## src/rtl/neptune_disp_pkg.sv

```systemverilog
// Shared widths, event record and FSM state type for the display event capture path.
package neptune_disp_pkg;

    localparam int ENTITY_W = 3;
    localparam int ADD_W    = 20;
    localparam int DATA_W   = 21;
    localparam int DWELL_W  = 24;

    typedef struct packed {
        logic [ENTITY_W-1:0] entity;
        logic [ADD_W-1:0]    add;
        logic [DATA_W-1:0]   data;
    } disp_evt_t;

    typedef enum logic [0:0] {
        IDLE = 1'b0,
        SHOW = 1'b1
    } disp_cap_state_e;

endpackage

```

## src/rtl/disp_evt_fifo.sv

```systemverilog
// Synchronous event FIFO; pointers carry an extra MSB so full and empty are distinguishable.
module disp_evt_fifo
    import neptune_disp_pkg::*;
#(
    parameter int DEPTH = 4,
    parameter int PTR_W = $clog2(DEPTH)
) (
    input  logic             clk_i,
    input  logic             rst_ni,
    input  logic             push_i,
    input  logic             pop_i,
    input  disp_evt_t        din_i,
    output disp_evt_t        head_o,
    output logic             full_o,
    output logic             empty_o,
    output logic [PTR_W:0]   level_o
);

    disp_evt_t        mem_q [DEPTH];
    logic [PTR_W:0]   wptr_q;
    logic [PTR_W:0]   rptr_q;

    assign level_o = wptr_q - rptr_q;
    assign full_o  = (level_o == (PTR_W+1)'(DEPTH));
    assign empty_o = (wptr_q == rptr_q);
    assign head_o  = mem_q[rptr_q[PTR_W-1:0]];

    always_ff @(posedge clk_i or negedge rst_ni) begin
        if (!rst_ni) begin
            wptr_q <= '0;
            rptr_q <= '0;
        end else begin
            if (push_i) wptr_q <= wptr_q + (PTR_W+1)'(1);
            if (pop_i)  rptr_q <= rptr_q + (PTR_W+1)'(1);
        end
    end

    // Storage needs no reset: a slot is only read after it has been written.
    always_ff @(posedge clk_i) begin
        if (push_i) mem_q[wptr_q[PTR_W-1:0]] <= din_i;
    end

endmodule

```

## src/rtl/display_event_capture.sv

```systemverilog
// Queues bus events and presents each to the display driver for a minimum dwell time.
// Optional DISP_COALESCE_EN: drop an event identical to the last accepted one.
module display_event_capture
    import neptune_disp_pkg::*;
#(
    parameter int DEPTH = 4,
    parameter int DWELL = 5000000,
    parameter int PTR_W = $clog2(DEPTH)
) (
    input  logic                clk,
    input  logic                rst_n,
    input  logic                ev_valid,
    input  logic [ENTITY_W-1:0] ev_entity,
    input  logic [ADD_W-1:0]    ev_add,
    input  logic [DATA_W-1:0]   ev_data,
    input  logic                freeze,
    input  logic                clr_ovf,
    output logic [ENTITY_W-1:0] entity_out,
    output logic [ADD_W-1:0]    add_out,
    output logic [DATA_W-1:0]   data_out,
    output logic                disp_valid,
    output logic                overflow,
    output logic [PTR_W:0]      level
);

    localparam logic [DWELL_W-1:0] DWELL_LOAD = DWELL_W'(DWELL - 1);

    disp_evt_t          ev_in;
    disp_evt_t          head;
    logic               full;
    logic               empty;
    logic               push;
    logic               pop;
    logic               drop;
    logic               coalesced;

    disp_cap_state_e    state_q, state_d;
    logic [DWELL_W-1:0] cnt_q, cnt_d;
    disp_evt_t          out_q, out_d;
    logic               dv_q, dv_d;
    logic               ovf_q, ovf_d;

    assign ev_in = '{entity: ev_entity, add: ev_add, data: ev_data};

`ifdef DISP_COALESCE_EN
    disp_evt_t last_q;
    logic      last_vld_q;

    assign coalesced = last_vld_q && (ev_in == last_q);

    always_ff @(posedge clk or negedge rst_n) begin
        if (!rst_n) begin
            last_q     <= '0;
            last_vld_q <= 1'b0;
        end else if (push) begin
            last_q     <= ev_in;
            last_vld_q <= 1'b1;
        end
    end
`else
    assign coalesced = 1'b0;
`endif

    // A pop in the same cycle frees the slot, so a full FIFO can still accept.
    assign push = ev_valid && !coalesced && (!full || pop);
    assign drop = ev_valid && !coalesced && full && !pop;

    disp_evt_fifo #(
        .DEPTH (DEPTH),
        .PTR_W (PTR_W)
    ) u_fifo (
        .clk_i   (clk),
        .rst_ni  (rst_n),
        .push_i  (push),
        .pop_i   (pop),
        .din_i   (ev_in),
        .head_o  (head),
        .full_o  (full),
        .empty_o (empty),
        .level_o (level)
    );

    always_comb begin
        state_d = state_q;
        cnt_d   = cnt_q;
        out_d   = out_q;
        dv_d    = dv_q;
        pop     = 1'b0;
        case (state_q)
            IDLE: pop = !empty;
            SHOW: begin
                if (!freeze) begin
                    if (cnt_q != '0) cnt_d = cnt_q - DWELL_W'(1);
                    else if (!empty) pop = 1'b1;
                    else state_d = IDLE;
                end
            end
            default: state_d = IDLE;
        endcase
        if (pop) begin
            out_d   = head;
            dv_d    = 1'b1;
            cnt_d   = DWELL_LOAD;
            state_d = SHOW;
        end
    end

    // A drop in the same cycle as clr_ovf keeps the flag set.
    assign ovf_d = drop | (ovf_q & ~clr_ovf);

    always_ff @(posedge clk or negedge rst_n) begin
        if (!rst_n) begin
            state_q <= IDLE;
            cnt_q   <= '0;
            out_q   <= '0;
            dv_q    <= 1'b0;
            ovf_q   <= 1'b0;
        end else begin
            state_q <= state_d;
            cnt_q   <= cnt_d;
            out_q   <= out_d;
            dv_q    <= dv_d;
            ovf_q   <= ovf_d;
        end
    end

    assign entity_out = out_q.entity;
    assign add_out    = out_q.add;
    assign data_out   = out_q.data;
    assign disp_valid = dv_q;
    assign overflow   = ovf_q;

endmodule

```

## config.mk

```make
export PLATFORM = asap7
export DESIGN_NAME = display_event_capture
export DESIGN_NICKNAME = d
export VERILOG_FILES = /design/src/rtl/neptune_disp_pkg.sv /design/src/rtl/disp_evt_fifo.sv /design/src/rtl/display_event_capture.sv
export SDC_FILE = /design/constraint.sdc
export NUM_CORES = 1
export LEC_CHECK = 0
export ABC_AREA = 1
export BUFFER_PORTS_ARGS = -buffer_cell BUFx2_ASAP7_75t_R
export CORE_AREA = 1 1 19.6 19.8
export CORNER = TC
export DETAILED_ROUTE_END_ITERATION = 8
export DIE_AREA = 0 0 20.6 20.8
export PLACE_DENSITY = 0.77
export SLEW_MARGIN = 20
export SYNTH_ARGS = -nofsm -noshare
export SYNTH_HDL_FRONTEND = slang
export SYNTH_SLANG_ARGS = --single-unit
export TNS_END_PERCENT = 5
```

## constraint.sdc

```tcl
# times in ps, capacitances in fF
create_clock -name clk -period 1140 [get_ports clk]
set_input_delay 114 -clock clk [delete_from_list [all_inputs] [get_ports clk]]
set_output_delay 114 -clock clk [all_outputs]
set_load 5 [all_outputs]
```

======== Word level (Yosys, flattened, before mapping) ========
Memory sizes are Yosys's and may differ from the RTL's. A register that Yosys moved wholly into a read port is not among the register bits.
Index checks and enable logic that the tools add are counted.
cells by class
  add/subtract/negate cells ............... 4
  equal/unequal tests ..................... 3
  mux-type cells .......................... 14
  bitwise operators ....................... 4
  reductions and logical operators ........ 12
operator list
  cell                                                                     number
  24-bit 2-to-1 mux                                                        4
  24-bit nonzero test                                                      1
  24-bit by 1-bit subtractor with 24-bit output, second input constant     1
  1-bit 2-to-1 mux                                                         9
  3-bit by 1-bit adder with 3-bit output, second input constant            2
  1-bit zero test                                                          4
  2-bit nonzero test                                                       2
  3-bit equality test                                                      1
  3-bit equality test, second input constant                               1
  1-bit logical AND                                                        3
  3-bit AND reduction                                                      1
  3-bit subtractor                                                         1
  2-bit by 1-bit inequality test with 1-bit output, second input constant  1
  1-bit NOT                                                                2
  1-bit case mux with 2 select lines                                       1
  1-bit bitwise AND                                                        1
  1-bit logical OR                                                         1
  1-bit bitwise OR                                                         1
word-level totals
  register bits ........................... 33
  RAM bits ................................ 176
  input bits .............................. 49
  output and inout port bits .............. 49
  memories ................................ 1
memory list
  name          depth  width  rd ports  clocked after Yosys merged registers in  write ports  RTL line             RTL
  u_fifo.mem_q  4      44     1         1                                        1            disp_evt_fifo.sv:19  disp_evt_t mem_q [DEPTH];

======== Longest topological paths before layout ========
Gate-level depths: netlist of run 1.
  depth after elaboration ................. 9
  mapped depth ............................ 14
  gate-level depth less buffers ........... 11

======== Modules after synthesis ========
A second synthesis of run 1 with hierarchy kept.
second synthesis, totals
  cell total of the unflattened synthesis .. 1517
  area, all modules ....................... 195.445 sq um
modules (own cells, without submodules)
  module                 instances  cells each  area each (sq um)  sequential area each (sq um)
  disp_evt_fifo          1          1099        138.772            53.596
  display_event_capture  1          418         56.672             26.915

======== Least setup slack after synthesis of run 1 ========
Ideal clock, no wire load.
  path kind ............................... register to register
  start ................................... register u_fifo.rptr_q[0]
  end ..................................... memory u_fifo.mem_q[0][15] (netlist bit)
  setup time .............................. 20.7 ps
  data arrival time ....................... 397.0 ps
  data required time ...................... 1119.3 ps
  path slack .............................. 722.4 ps
  stages on the path, launching flop included .. 13
  path buffers ............................ 4
  period minus slack after synthesis ...... 417.6 ps
  path through ............................ DFFASRHQNx1 > BUFx2 > INVx1 > BUFx2 > NAND2x1 > FAx1 > XNOR2x2 > AND2x2 > AOI21x1 > BUFx3 > BUFx2 > AOI21x1 > NOR2x1
RTL lines
  item                                    RTL line                     RTL
  from (decl)                             disp_evt_fifo.sv:21          logic [PTR_W:0] rptr_q;
  from (signal assigned)                  disp_evt_fifo.sv:34          if (pop_i) rptr_q <= rptr_q + (PTR_W+1)'(1);
  3-bit subtractor                        disp_evt_fifo.sv:23          assign level_o = wptr_q - rptr_q;
  named net level[2]                      display_event_capture.sv:23  output logic [PTR_W:0] level
  3-bit equality test                     disp_evt_fifo.sv:24          assign full_o = (level_o == (PTR_W+1)'(DEPTH));
  1-bit zero test                         display_event_capture.sv:65  assign push = ev_valid && !coalesced && (!full || pop);
  1-bit logical OR                        display_event_capture.sv:65
  1-bit logical AND                       display_event_capture.sv:65
  1-bit 2-to-1 mux                        disp_evt_fifo.sv:40          if (push_i) mem_q[wptr_q[PTR_W-1:0]] <= din_i;
  1-bit 2-to-1 mux (implied by the code)  disp_evt_fifo.sv:40
  to (decl)                               disp_evt_fifo.sv:19
The timed path passes the listed nets, and every way through them passes these cells.

======== Final worst setup path of run 1 ========
  start ................................... register u_fifo.rptr_q[0]
  end ..................................... memory u_fifo.mem_q[3][8] (netlist bit)
on the way
  cells in the longest elaborated chain, start to end .. 9
RTL lines
  item                                        RTL line                     RTL
  3-bit equality test                         disp_evt_fifo.sv:25          assign empty_o = (wptr_q == rptr_q);
  1-bit 2-to-1 mux                            display_event_capture.sv:94  else if (!empty) pop = 1'b1;
  1-bit 2-to-1 mux                            display_event_capture.sv:93  if (cnt_q != '0) cnt_d = cnt_q - DWELL_W'(1);
  1-bit 2-to-1 mux                            display_event_capture.sv:92  if (!freeze) begin
  1-bit case mux with 2 select lines          display_event_capture.sv:89  case (state_q)
  1-bit logical OR (*)                        display_event_capture.sv:65
  1-bit logical AND (*)                       display_event_capture.sv:65
  1-bit 2-to-1 mux (*)                        disp_evt_fifo.sv:40
  1-bit 2-to-1 mux (implied by the code) (*)  disp_evt_fifo.sv:40
Every way passes the cells marked *; elsewhere a longest branch is shown, timed or not.

==> summary.txt, run 1 <==
Status
  • Status: completed

Place
  • IO Port Bufs: 97
  • Dpl hpwl: around 2100 um
  • Dpl cells: about 1.7k
  • GP Congestion: around 0.53

GRT
  • M4 usage in global routing: 2.01%
  • First-pass GRT wire length: 5790 um
  • Total GRT Usage: 10.2%
  • Largest net degree at the start of global routing: 109
  • GRT Residual Overflow: 0
  • Number of global-route vias before repair: 11.7k
  • M3 Usage GRT: 20.9%
  • M2 Resource Use GR: 24.7%
  • Most Used Layer, Global Route: M2

Yosys
  • Sequential fraction of the synthesis area: 39.3%
  • Synth Instances: roughly 1.5k
  • Asr flop ratio synth: 30.4%
  • Count of cell types in the netlist: 26
  • Cell taking the most area after synthesis: DFFHQNx1
  • Ys flop type: DFFHQNx1
  • #FFs+latches synth: 253
  • Most frequent cell after synthesis: NOR2x1
  • Area contributors post-synth: DFFHQNx1 (25%), DFFASRHQNx1 (14%), NOR3x1 (14%)
  • Cell Area, Synth: 205 um^2
  • Synthesized area per cell: around 0.13 um^2
  • Commonest cells in the netlist: NOR2x1 (250), INVx1 (249), AOI21x1 (186)
  • Post-synth top area share: 25.0%
  • Ys Warns: 1

Clock network
  • Hold Buf Count CTS: 0
  • Cts repair resizes: 0
  • Clk sink count: approximately 250
  • Clock root buffer: BUFx4
  • Skew-Pair Late Insertion Delay: 103 ps
  • Postcts setup bufs: 0
  • Clk buf depth: 3
  • CTS tree: built
  • CTS Buf Count: 30
  • H-tree depth: 1
  • Clock Pin Slew Worst Setup and Hold Paths: 16 ps

Timing
  • Post-layout min period: 654 ps
  • Max Fclk: ~1500 MHz
  • Relative slew slack: 22.8%
  • Worst-Margin Slew: 247 ps
  • Fin. Hold Viols: 0
  • Worst hold slack: 21.1 ps
  • Final worst-path cycle share: 57.4%
  • Final TNS setup: 0 ps
  • Setup violators final: 0
  • RSZ-0062 raised after global routing: no
  • Layout Skew: 8.62 ps
  • Final Max Slew Viols: 0

Drt
  • TritonRoute pass-1 iters: 4
  • WL M2: between 1000 and 1500 um
  • M3 wire len: 1780 um
  • Vias after detailed routing: between 10k and 15k
  • DRT antenna net count: 0
  • # DRC: 0
  • Drt initial violations: 314
  • Final wirelength: between 3000 and 4000 um
  • Wire per inst: 2.06 um
  • Routed vias/inst: 7.19
  • WL M4: about 370 um

Power
  • Total power: between 0.001 and 0.0015 W
  • P per Cell Area: 5420 nW/um^2
  • VDD IR max: between 3 and 4 mV
  • Static Leakage: between 150 and 200 nW

Layout
  • Layout area overhead: 5.89%
  • Final Core Density: approximately 63%
  • # diodes: 0
  • Share of cells above drive strength 1: 17.7%
  • Post-route insts no fill: 1772
  • Fin nets: 1661
  • Register area: 80.5 um^2
  • Fill count: around 1.8k
  • Multi-input gate area: 101 um^2

Die
  • Die W: 20.6 um
  • Die height: 20.8 um
  • Total die area: 428 um^2
  • Initial Util: 59.4%
  • Site Rows: 69
  • Io pins: 98
  • Core area: approximately 350 um^2

Hold path
  • Worst hold path class: in -> reg
  • HP Start: clr_ovf

Setup path
  • Worst Path Max Fanout: 72
  • WP data arrival: 738 ps
  • Critical Path RT: ~1200 ps
  • Crit. End Element: register
  • Worst setup startpoint: u_fifo.rptr_q[0]$_DFFE_PN0P_
  • Kind of critical path: reg -> reg
  • Startpoint Class: register
  • Start of the worst register-to-register path: u_fifo.rptr_q[0]$_DFFE_PN0P_

Run
  • Maxcap violations: 0
## layout make-up
cell class | count | area share [%]
Clock inverter | 2 | 0.0403
Inverter | 249 | 5.08
Tie cell | 77 | 1.55
Multi-Input combinational cell | 886 | 46.7
Timing Repair Buffer | 114 | 4.37
Sequential cell | 253 | 37.1
Clock buffer | 53 | 3.36
Tap cell | 138 | 1.85
## registers in the layout, indices dropped and copies added (netlist names)
name,flops
add_out,20
cnt_q,24
data_out,21
disp_valid,1
entity_out,3
overflow,1
state_q,1
u_fifo.mem_q,176
u_fifo.rptr_q,3
u_fifo.wptr_q,3
## placed cells by master (no fill, tap or decap)
| master | netlist | routed |
|---|---|---|
| BUFx2 | 125 | 109 |
| NOR3x1 | 177 | 177 |
| NOR2x1 | 250 | 250 |
| AND2x2 | 11 | 11 |
| AND3x1 | 3 | 3 |
| OAI21x1 | 9 | 9 |
| AO21x1 | 51 | 51 |
| BUFx3 | 8 | 12 |
| XOR2x2 | 7 | 7 |
| OA21x2 | 93 | 93 |
| DFFASRHQNx1 | 77 | 77 |
| BUFx10 | 0 | 2 |
| INVx3 | 0 | 4 |
| NAND3x1 | 3 | 3 |
| NOR2x2 | 1 | 1 |
| TIEHIx1 | 1 | 77 |
| NAND2x1 | 35 | 35 |
| XNOR2x2 | 4 | 4 |
| AOI21x1 | 186 | 186 |
| BUFx8 | 0 | 28 |
| NAND2x2 | 1 | 1 |
| AO221x1 | 44 | 44 |
| BUFx4 | 8 | 5 |
| DFFHQNx1 | 176 | 176 |
| BUFx6f | 5 | 2 |
| BUFx24 | 0 | 2 |
| INVx1 | 249 | 246 |
| INVx2 | 0 | 1 |
| BUFx4f | 8 | 7 |
| FAx1 | 1 | 1 |
| OR3x1 | 10 | 10 |
## kinds of logic after synthesis
logic type	count (synthesis)	share of synthesized area, %
buf+inv	403	11.3
xor+xnor	11	0.861
simple gates	491	27.4
compound gates	383	21.0
flops	253	39.3
other cells	1	0.0213
fa+ha+maj	1	0.0996
## worst max-delay path, stage by stage, from the launching register on
cell	delay, ps
DFFASRHQNx1	66
INVx2	93
NAND2x1	29
FAx1	33
XNOR2x2	32
AND2x2	23
INVx1	12
OAI21x1	16
BUFx10	23
BUFx24	30
BUFx24	48
BUFx6f	68
NOR3x1	45
NOR2x1	19
## routing by layer
layer,share of wire (%),vias up
M7,0,-
M6,0,0
M5,2.5,2
M4,10,86
M3,49,665
M2,39,7028
M1,-,4967
## report_power, final
part / internal, W / switching, W
registers: 0.000423 / 0.0000328
clock network: 0.000116 / 0.0000926
logic: 0.000169 / 0.000345
total: 0.000707 / 0.000470
## final timing paths
check	end	slack, ps	depth (start not counted)
worst max-delay path	u_fifo.mem_q[3][8]$_DFFE_PP_	486	13
worst min-delay path	overflow$_DFF_PN0_	21	2
worst max register to register	u_fifo.mem_q[3][8]$_DFFE_PP_	486	13
worst min register to register	disp_valid$_DFFE_PN0P_	56	1
max in group asynchronous	add_out[18]$_DFFE_PN0P_	985	2
min in group asynchronous	add_out[4]$_DFFE_PN0P_	24	1
## metrics by stage
stage,area [um^2],worst slack [ps]
2_1_floorplan,208,722
3_3_place_gp,209,540
3_5_place_dp,209,530
4_1_cts,216,527
5_1_grt,217,454
6_report,217,486
(Power assumes the default switching activity.)
==> run 2: changes to the inputs <==
CORE_AREA = 1 1 20.3 20.5   (was 1 1 19.6 19.8)
DIE_AREA = 0 0 21.3 21.5   (was 0 0 20.6 20.8)
PLACE_DENSITY = 0.75   (was 0.77)
clock period = 544 ps   (was 1140 ps; I/O delays follow)
==> summary.txt, run 2 (synthesis gave the netlist of run 1 again) <==
Setup path
  • Reg-to-reg endpoint: u_fifo.mem_q[1][13]$_DFFE_PP_
  • Crit. End Element: register
  • Critical path's largest stage delay: 89 ps (-5 ps)
  • Slowest CP cell: DFFASRHQNx1
  • Top delay family on crit path: simple AND/OR/NAND/NOR gates
  • WP data arrival: 534 ps (-204 ps)
  • Startpoint Class: register
  • Start of the worst register-to-register path: u_fifo.wptr_q[0]$_DFFE_PN0P_
  • Worst Path Max Fanout: 63 (-13%)
  • Reg2reg path depth: 9 (-4)
  • CP cell instances: NAND2x1 -> FAx1 -> XNOR2x2 -> AND2x2 -> INVx1 -> OAI21x1 -> BUFx10 -> NOR3x1 -> NOR2x1
  • CP bufs+invs: 2 (-4)
  • Kind of critical path: reg -> reg
  • Reg-to-reg setup timing slack: 98 ps (-388 ps)
  • Critical Path RT: 631 ps (-592 ps)

GRT
  • Total GRT Usage: 10.2% (+0.020 points)
  • GRT Residual Overflow: 0 (unchanged)
  • Number of global-route vias before repair: 12.3k (+5.7%)
  • First-pass GRT wire length: 6170 um (+6.5%)
  • Largest net degree at the start of global routing: 107 (-1.8%)

Layout
  • Fin nets: 1772 (+6.7%)
  • # diodes: 0 (unchanged)
  • Max reg flops: 176 (unchanged)
  • Layout area overhead: 10.1%
  • Fill count: 1971 (+9.8%)
  • Post-route insts no fill: 1888 (+6.5%)
  • Most frequent cells in the layout: NOR2x1 (250), INVx1 (246), BUFx2 (215), AOI21x1 (186), NOR3x1 (177)
  • Share of cells above drive strength 1: 23.0% (+5.3 points)
  • Commonest non-fill, non-tap cell in the layout: NOR2x1

Timing
  • Post-layout min period: 446 ps (-208 ps)
  • Layout Skew: 8.94 ps (+0.311 ps)
  • Final setup margin: 97.8 ps (-388 ps)
  • Final worst-path cycle share: 82.0% (+25 points)
  • Worst-Margin Slew: 265 ps (+17.8 ps)
  • Max Fclk: 2240 MHz (+47%)
  • Final TNS setup: 0 ps (unchanged)
  • Final Max Slew Viols: 0 (unchanged)
  • RSZ-0062 raised after global routing: no
  • Setup violators final: 0 (unchanged)
  • Relative slew slack: 17.3% (-5.6 points)
  • Fin. Hold Viols: 0 (unchanged)

Die
  • Die W: 21.3 um (+3.4%)
  • Io pins: 98 (unchanged)
  • Total die area: 458 um^2 (+6.9%)
  • Core area: 369 um^2 (+6.8%)
  • Die height: 21.5 um (+3.4%)
  • Site Rows: 71 (+2.9%)
  • Initial Util: 55.6% (-3.8 points)

Power
  • NetSw: 0.000996 W (+110%)
  • VDD IR max: 7.20 mV (+80%)
  • Clock share of power: 18.2% (+0.5 points)
  • Static Leakage: 166 nW (+5.6%)
  • Cell internal pwr: 0.00150 W (+110%)
  • Flop pwr share: 38.2% (-0.5 points)
  • Net Sw Frac: 39.9% (-0.052 points)
  • Combinational Power Share: 43.5% (about the same)
  • P per Cell Area: 11100 nW/um^2 (+100%)

Status
  • Status: completed

Drt
  • # DRC: 0 (unchanged)
  • Final wirelength: 3860 um (+5.5%)
  • Wire per inst: 2.04 um (-0.98%)
  • Routed vias/inst: 6.98 (-2.9%)
  • Drt initial violations: 265 (-16%)
  • DRT antenna net count: 0 (unchanged)
  • Vias after detailed routing: 13.2k (+3.4%)
  • TritonRoute pass-1 iters: 5 (+1)

Clock network
  • Cts repair resizes: 0 (unchanged)
  • Skew-Pair Late Insertion Delay: 105 ps (+2 ps)
  • H-tree depth: 1 (unchanged)
  • Clock Pin Slew Worst Setup and Hold Paths: 16 ps (about the same)
  • CTS Buf Count: 31 (+3.3%)
  • CTS tree: built
  • Clock root buffer: BUFx4
  • Clk buf depth: 3 (unchanged)
  • Clk sink count: 253 (unchanged)

Hold path
  • Worst hold path class: in -> reg
  • Hold endpoint: overflow$_DFF_PN0_
  • HP Start: clr_ovf
  • Hold path depth: 5 (+3)

Place
  • IO Port Bufs: 97 (unchanged)
  • Place WS: 135 ps (-395 ps)
  • GP Congestion: 0.534 (+0.30%)
  • Dpl hpwl: 2190 um (+4.3%)
  • Dpl cells: 1725 (+0.58%)

Run
  • Maxcap violations: 0 (unchanged)
-- run 2: changes by cell type in the layout (fill, tap and decap cells not counted), sizes merged --
| cell | before | now |
|---|---|---|
| BUF | 167 | 277 |
| INV | 251 | 253 |
-- run 2: worst max path at each step --
stage	cells after the start	slack [ps]	from	end
floorplan	12	126	u_fifo.rptr_q[0]$_DFFE_PN0P_	u_fifo.mem_q[0][15]$_DFFE_PP_
global placement	10	142	cnt_q[0]$_DFFE_PN0P_	u_fifo.mem_q[3][20]$_DFFE_PP_
detailed placement	10	135	cnt_q[0]$_DFFE_PN0P_	u_fifo.mem_q[3][20]$_DFFE_PP_
CTS	10	133	cnt_q[0]$_DFFE_PN0P_	u_fifo.mem_q[3][20]$_DFFE_PP_
global route	10	94	cnt_q[0]$_DFFE_PN0P_	u_fifo.rptr_q[2]$_DFFE_PN0P_
finish	9	98	u_fifo.wptr_q[0]$_DFFE_PN0P_	u_fifo.mem_q[1][13]$_DFFE_PP_
-- run 2: what timing repair did --
action | CTS | global route
hold endpoints to repair | 212 | 4
endpoints found under the setup margin | 0 | 0
setup buffers | 0 | 0
hold buffers | 104 | 1
-- run 2: worst reg2reg max path: stages (launching register included) --
cell,delay (ps)
DFFASRHQNx1,89
NAND2x1,33
FAx1,25
XNOR2x2,35
AND2x2,23
INVx1,13
OAI21x1,29
BUFx10,40
NOR3x1,128
NOR2x1,17
-- run 2: through the flow --
stage          power (W)  instance area [um^2]  util [%]  hold WS (ps)
2_1_floorplan    0.00197                   208         -          33.2
3_3_place_gp     0.00203                   210      56.9          56.3
3_5_place_dp     0.00204                   210      56.9          57.3
4_1_cts          0.00250                   225      61.1         0.454
5_1_grt          0.00259                   226      61.2         0.398
6_report         0.00250                   226      61.2          8.37
-- run 2: cell type report --
type	count	area, um^2	share of cell area, %
Tie cell	77	3.37	1.49
Tap cell	142	4.14	1.84
Multi-Input combinational cell	886	101	44.9
Timing Repair Buffer	224	17.5	7.77
Sequential cell	253	80.5	35.7
Clock buffer	53	7.49	3.32
Inverter	249	11.0	4.89
Clock inverter	4	0.277	0.123
-- run 2: metal layers --
metal	GRT usage, %	up-vias	wire length, um
M1	-	5190	-
M2	24.1	7258	1480
M3	21.8	639	1950
M4	1.83	96	343
M5	1.79	0	83
M6	0	0	0
M7	0	-	0
-- run 2: power by group through the flow --
stage	registers (W)	clock network [W]	logic (W)
6_report	0.000954	0.000455	0.00109
5_1_grt	0.000963	0.000479	0.00115
4_1_cts	0.000956	0.000459	0.00109
3_5_place_dp	0.000973	0	0.00107
3_3_place_gp	0.000971	0	0.00106
2_1_floorplan	0.000962	0	0.00101
==> run 3: changes to the inputs <==
clock period = 380 ps   (was 544 ps; I/O delays follow)
==> summary.txt, run 3 (synthesis gave the netlist of run 1 again) <==
Place
  • Dpl hpwl: 2460 um (+12%)
  • IO Port Bufs: 97 (unchanged)
  • GP Congestion: 0.560 (+4.9%)
  • Placed Area: 214 um^2 (+2.1%)

Timing
  • Post-layout min period: 372 ps (-74.0 ps)
  • Layout Skew: 7.38 ps (-1.55 ps)
  • Setup violators final: 0 (unchanged)
  • Worst-Margin Slew: 214 ps (-51.1 ps)
  • Fin. Hold Viols: 0 (unchanged)
  • RSZ-0062 raised after global routing: no
  • Relative slew slack: 33.2% (+16 points)
  • Max Fclk: 2690 MHz (+20%)
  • Final Max Slew Viols: 0 (unchanged)
  • Final worst-path cycle share: 98.0% (+16 points)

Setup path
  • Crit. End Element: register
  • Worst Path Max Fanout: 25 (-60%)
  • Reg2reg path depth: 12 (+3)
  • Kind of critical path: reg -> reg
  • Startpoint Class: register
  • Slowest CP cell: DFFASRHQNx1
  • Reg-to-reg endpoint: u_fifo.mem_q[1][3]$_DFFE_PP_
  • Critical Path RT: 470 ps (-161 ps)
  • WP data arrival: 463 ps (-71 ps)
  • Critical path's largest stage delay: 69 ps (-19 ps)
  • Start of the worst register-to-register path: cnt_q[10]$_DFFE_PN0P_
  • CP cell instances: NAND2x1 -> NOR2x1 -> NAND2x1 -> NOR2x2 -> NAND3x1 -> AOI21x1 -> OAI21x1 -> BUFx6f -> BUFx10 -> NOR3x1 -> BUFx2 -> NOR2x1
  • Reg-to-reg setup timing slack: 8 ps (-90 ps)

Die
  • Initial Util: 55.6% (unchanged)
  • Site Rows: 71 (unchanged)
  • Die height: 21.5 um (unchanged)
  • Die W: 21.3 um (unchanged)
  • Io pins: 98 (unchanged)
  • Total die area: 458 um^2 (unchanged)
  • Core area: 369 um^2 (unchanged)

Hold path
  • Hold endpoint: u_fifo.mem_q[0][12]$_DFFE_PP_
  • Worst hold path class: in -> reg
  • Hold path depth: 5 (unchanged)
  • HP Start: ev_data[12]

Clock network
  • CTS tree: built
  • H-tree depth: 1 (unchanged)
  • Clock Pin Slew Worst Setup and Hold Paths: 17 ps (about the same)
  • Clk buf depth: 3 (unchanged)
  • Clk sink count: 253 (unchanged)
  • CTS Buf Count: 31 (unchanged)
  • Clock root buffer: BUFx4
  • Skew-Pair Late Insertion Delay: 104 ps (about the same)

Layout
  • Most frequent cells in the layout: BUFx2 (280), NOR2x1 (250), INVx1 (244), AOI21x1 (186), NOR3x1 (177)
  • # diodes: 0 (unchanged)
  • Final Core Density: 64.2% (+3.0 points)
  • Post-route design area: 237 um^2 (+4.8%)
  • Max reg flops: 176 (unchanged)
  • Share of cells above drive strength 1: 27.6% (+4.7 points)
  • Commonest non-fill, non-tap cell in the layout: BUFx2
  • Layout area overhead: 15.4%
  • Fin nets: 1881 (+6.2%)

GRT
  • Number of global-route vias before repair: 12.8k (+3.4%)
  • First-pass GRT wire length: 6380 um (+3.5%)
  • Total GRT Usage: 10.5% (+0.32 points)
  • GRT Residual Overflow: 0 (unchanged)
  • Largest net degree at the start of global routing: 54 (-50%)

Drt
  • Final wirelength: 3970 um (+2.8%)
  • # DRC: 0 (unchanged)
  • WL M2: 1530 um (+3.2%)
  • Drt initial violations: 277 (+4.5%)
  • WL M4: 385 um (+12%)
  • Routed vias/inst: 6.85 (-1.8%)
  • M3 wire len: 1960 um (+0.87%)
  • Wire per inst: 1.98 um (-2.8%)
  • Vias after detailed routing: 13.7k (+3.9%)
  • DRT antenna net count: 0 (unchanged)
  • TritonRoute pass-1 iters: 4 (-1)

Power
  • VDD IR max: 7.17 mV (-0.37%)
  • Static Leakage: 181 nW (+9.2%)
  • P per Cell Area: 15700 nW/um^2 (+42%)

Status
  • Status: completed

Run
  • Maxcap violations: 0 (unchanged)
## run 3: changes by cell type in the layout (fill, tap and decap cells not counted), moves of 3 or more
cell    before  now
BUFx3       16   36
BUFx10       5    8
BUFx6f       3   18
BUFx8       31   34
BUFx2      215  280
BUFx4f       2    5
## run 3: report_power, final
group | switching, W | total [W] | internal [W]
clock | 0.000294 | 0.000705 | 0.000411
sequential | 0.0000930 | 0.00136 | 0.00127
combinational | 0.00107 | 0.00166 | 0.000589
total | 0.00145 | 0.00372 | 0.00227
## run 3: worst max path at each step
stage / from / end / cells past startpoint / slack [ps]
after CTS: cnt_q[10]$_DFFE_PN0P_ / u_fifo.mem_q[2][25]$_DFFE_PP_ / 12 / 3
final: cnt_q[10]$_DFFE_PN0P_ / u_fifo.mem_q[1][3]$_DFFE_PP_ / 12 / 8
after floorplan: u_fifo.rptr_q[0]$_DFFE_PN0P_ / u_fifo.mem_q[1][0]$_DFFE_PP_ / 14 / -6
after global routing: cnt_q[0]$_DFFE_PN0P_ / u_fifo.mem_q[3][17]$_DFFE_PP_ / 12 / 0.9
after global placement: cnt_q[10]$_DFFE_PN0P_ / u_fifo.mem_q[2][23]$_DFFE_PP_ / 11 / 23
after detailed placement: cnt_q[10]$_DFFE_PN0P_ / u_fifo.mem_q[0][23]$_DFFE_PP_ / 11 / 18
## run 3: repair_timing
action / CTS / global route
endpoints found under the hold margin: 212 / 33
hold buffers: 161 / 15
endpoints found under the setup margin: 0 / 33
setup buffers: 0 / 5
gates resized for setup: 0 / 5
## run 3: cell type report
| cell class | count | area (um^2) |
|---|---|---|
| inverter | 249 | 11.0 |
| tie | 77 | 3.37 |
| tap | 142 | 4.14 |
| clock buffer | 55 | 8.34 |
| clock inverter | 3 | 0.467 |
| fill | 1927 | 132 |
| sequential | 253 | 80.5 |
| multi-input combinational | 886 | 101 |
| timing repair buffer | 333 | 27.4 |
## run 3: layer usage
metal | global-route usage [%] | share of wire, % | vias up
M1 | - | - | 5409
M2 | 25.7 | 39 | 7541
M3 | 22.1 | 49 | 651
M4 | 1.70 | 9.7 | 92
M5 | 1.60 | 2.1 | 0
M6 | 0 | 0 | 0
M7 | 0 | 0 | -
## run 3: stage by stage
step	setup WS, ps	TNS (ps)	hold slack (ps)	cells	total power, W
after global placement	23.2	0	51.1	1759	0.00297
after floorplan	-5.82	-664	16.8	1619	0.00283
after CTS	3.49	0	0.00766	1978	0.00372
after detailed placement	18.0	0	51.4	1759	0.00299
final	7.75	0	5.50	1998	0.00372
after global routing	0.886	0	0.179	1998	0.00385
## run 3: worst max-delay path, delay by kind of cell, from the launching register on
family          cells  cell delay (ps)
buf+inv             3               93
flops               1               69
compound gates      2               38
simple gates        7              137
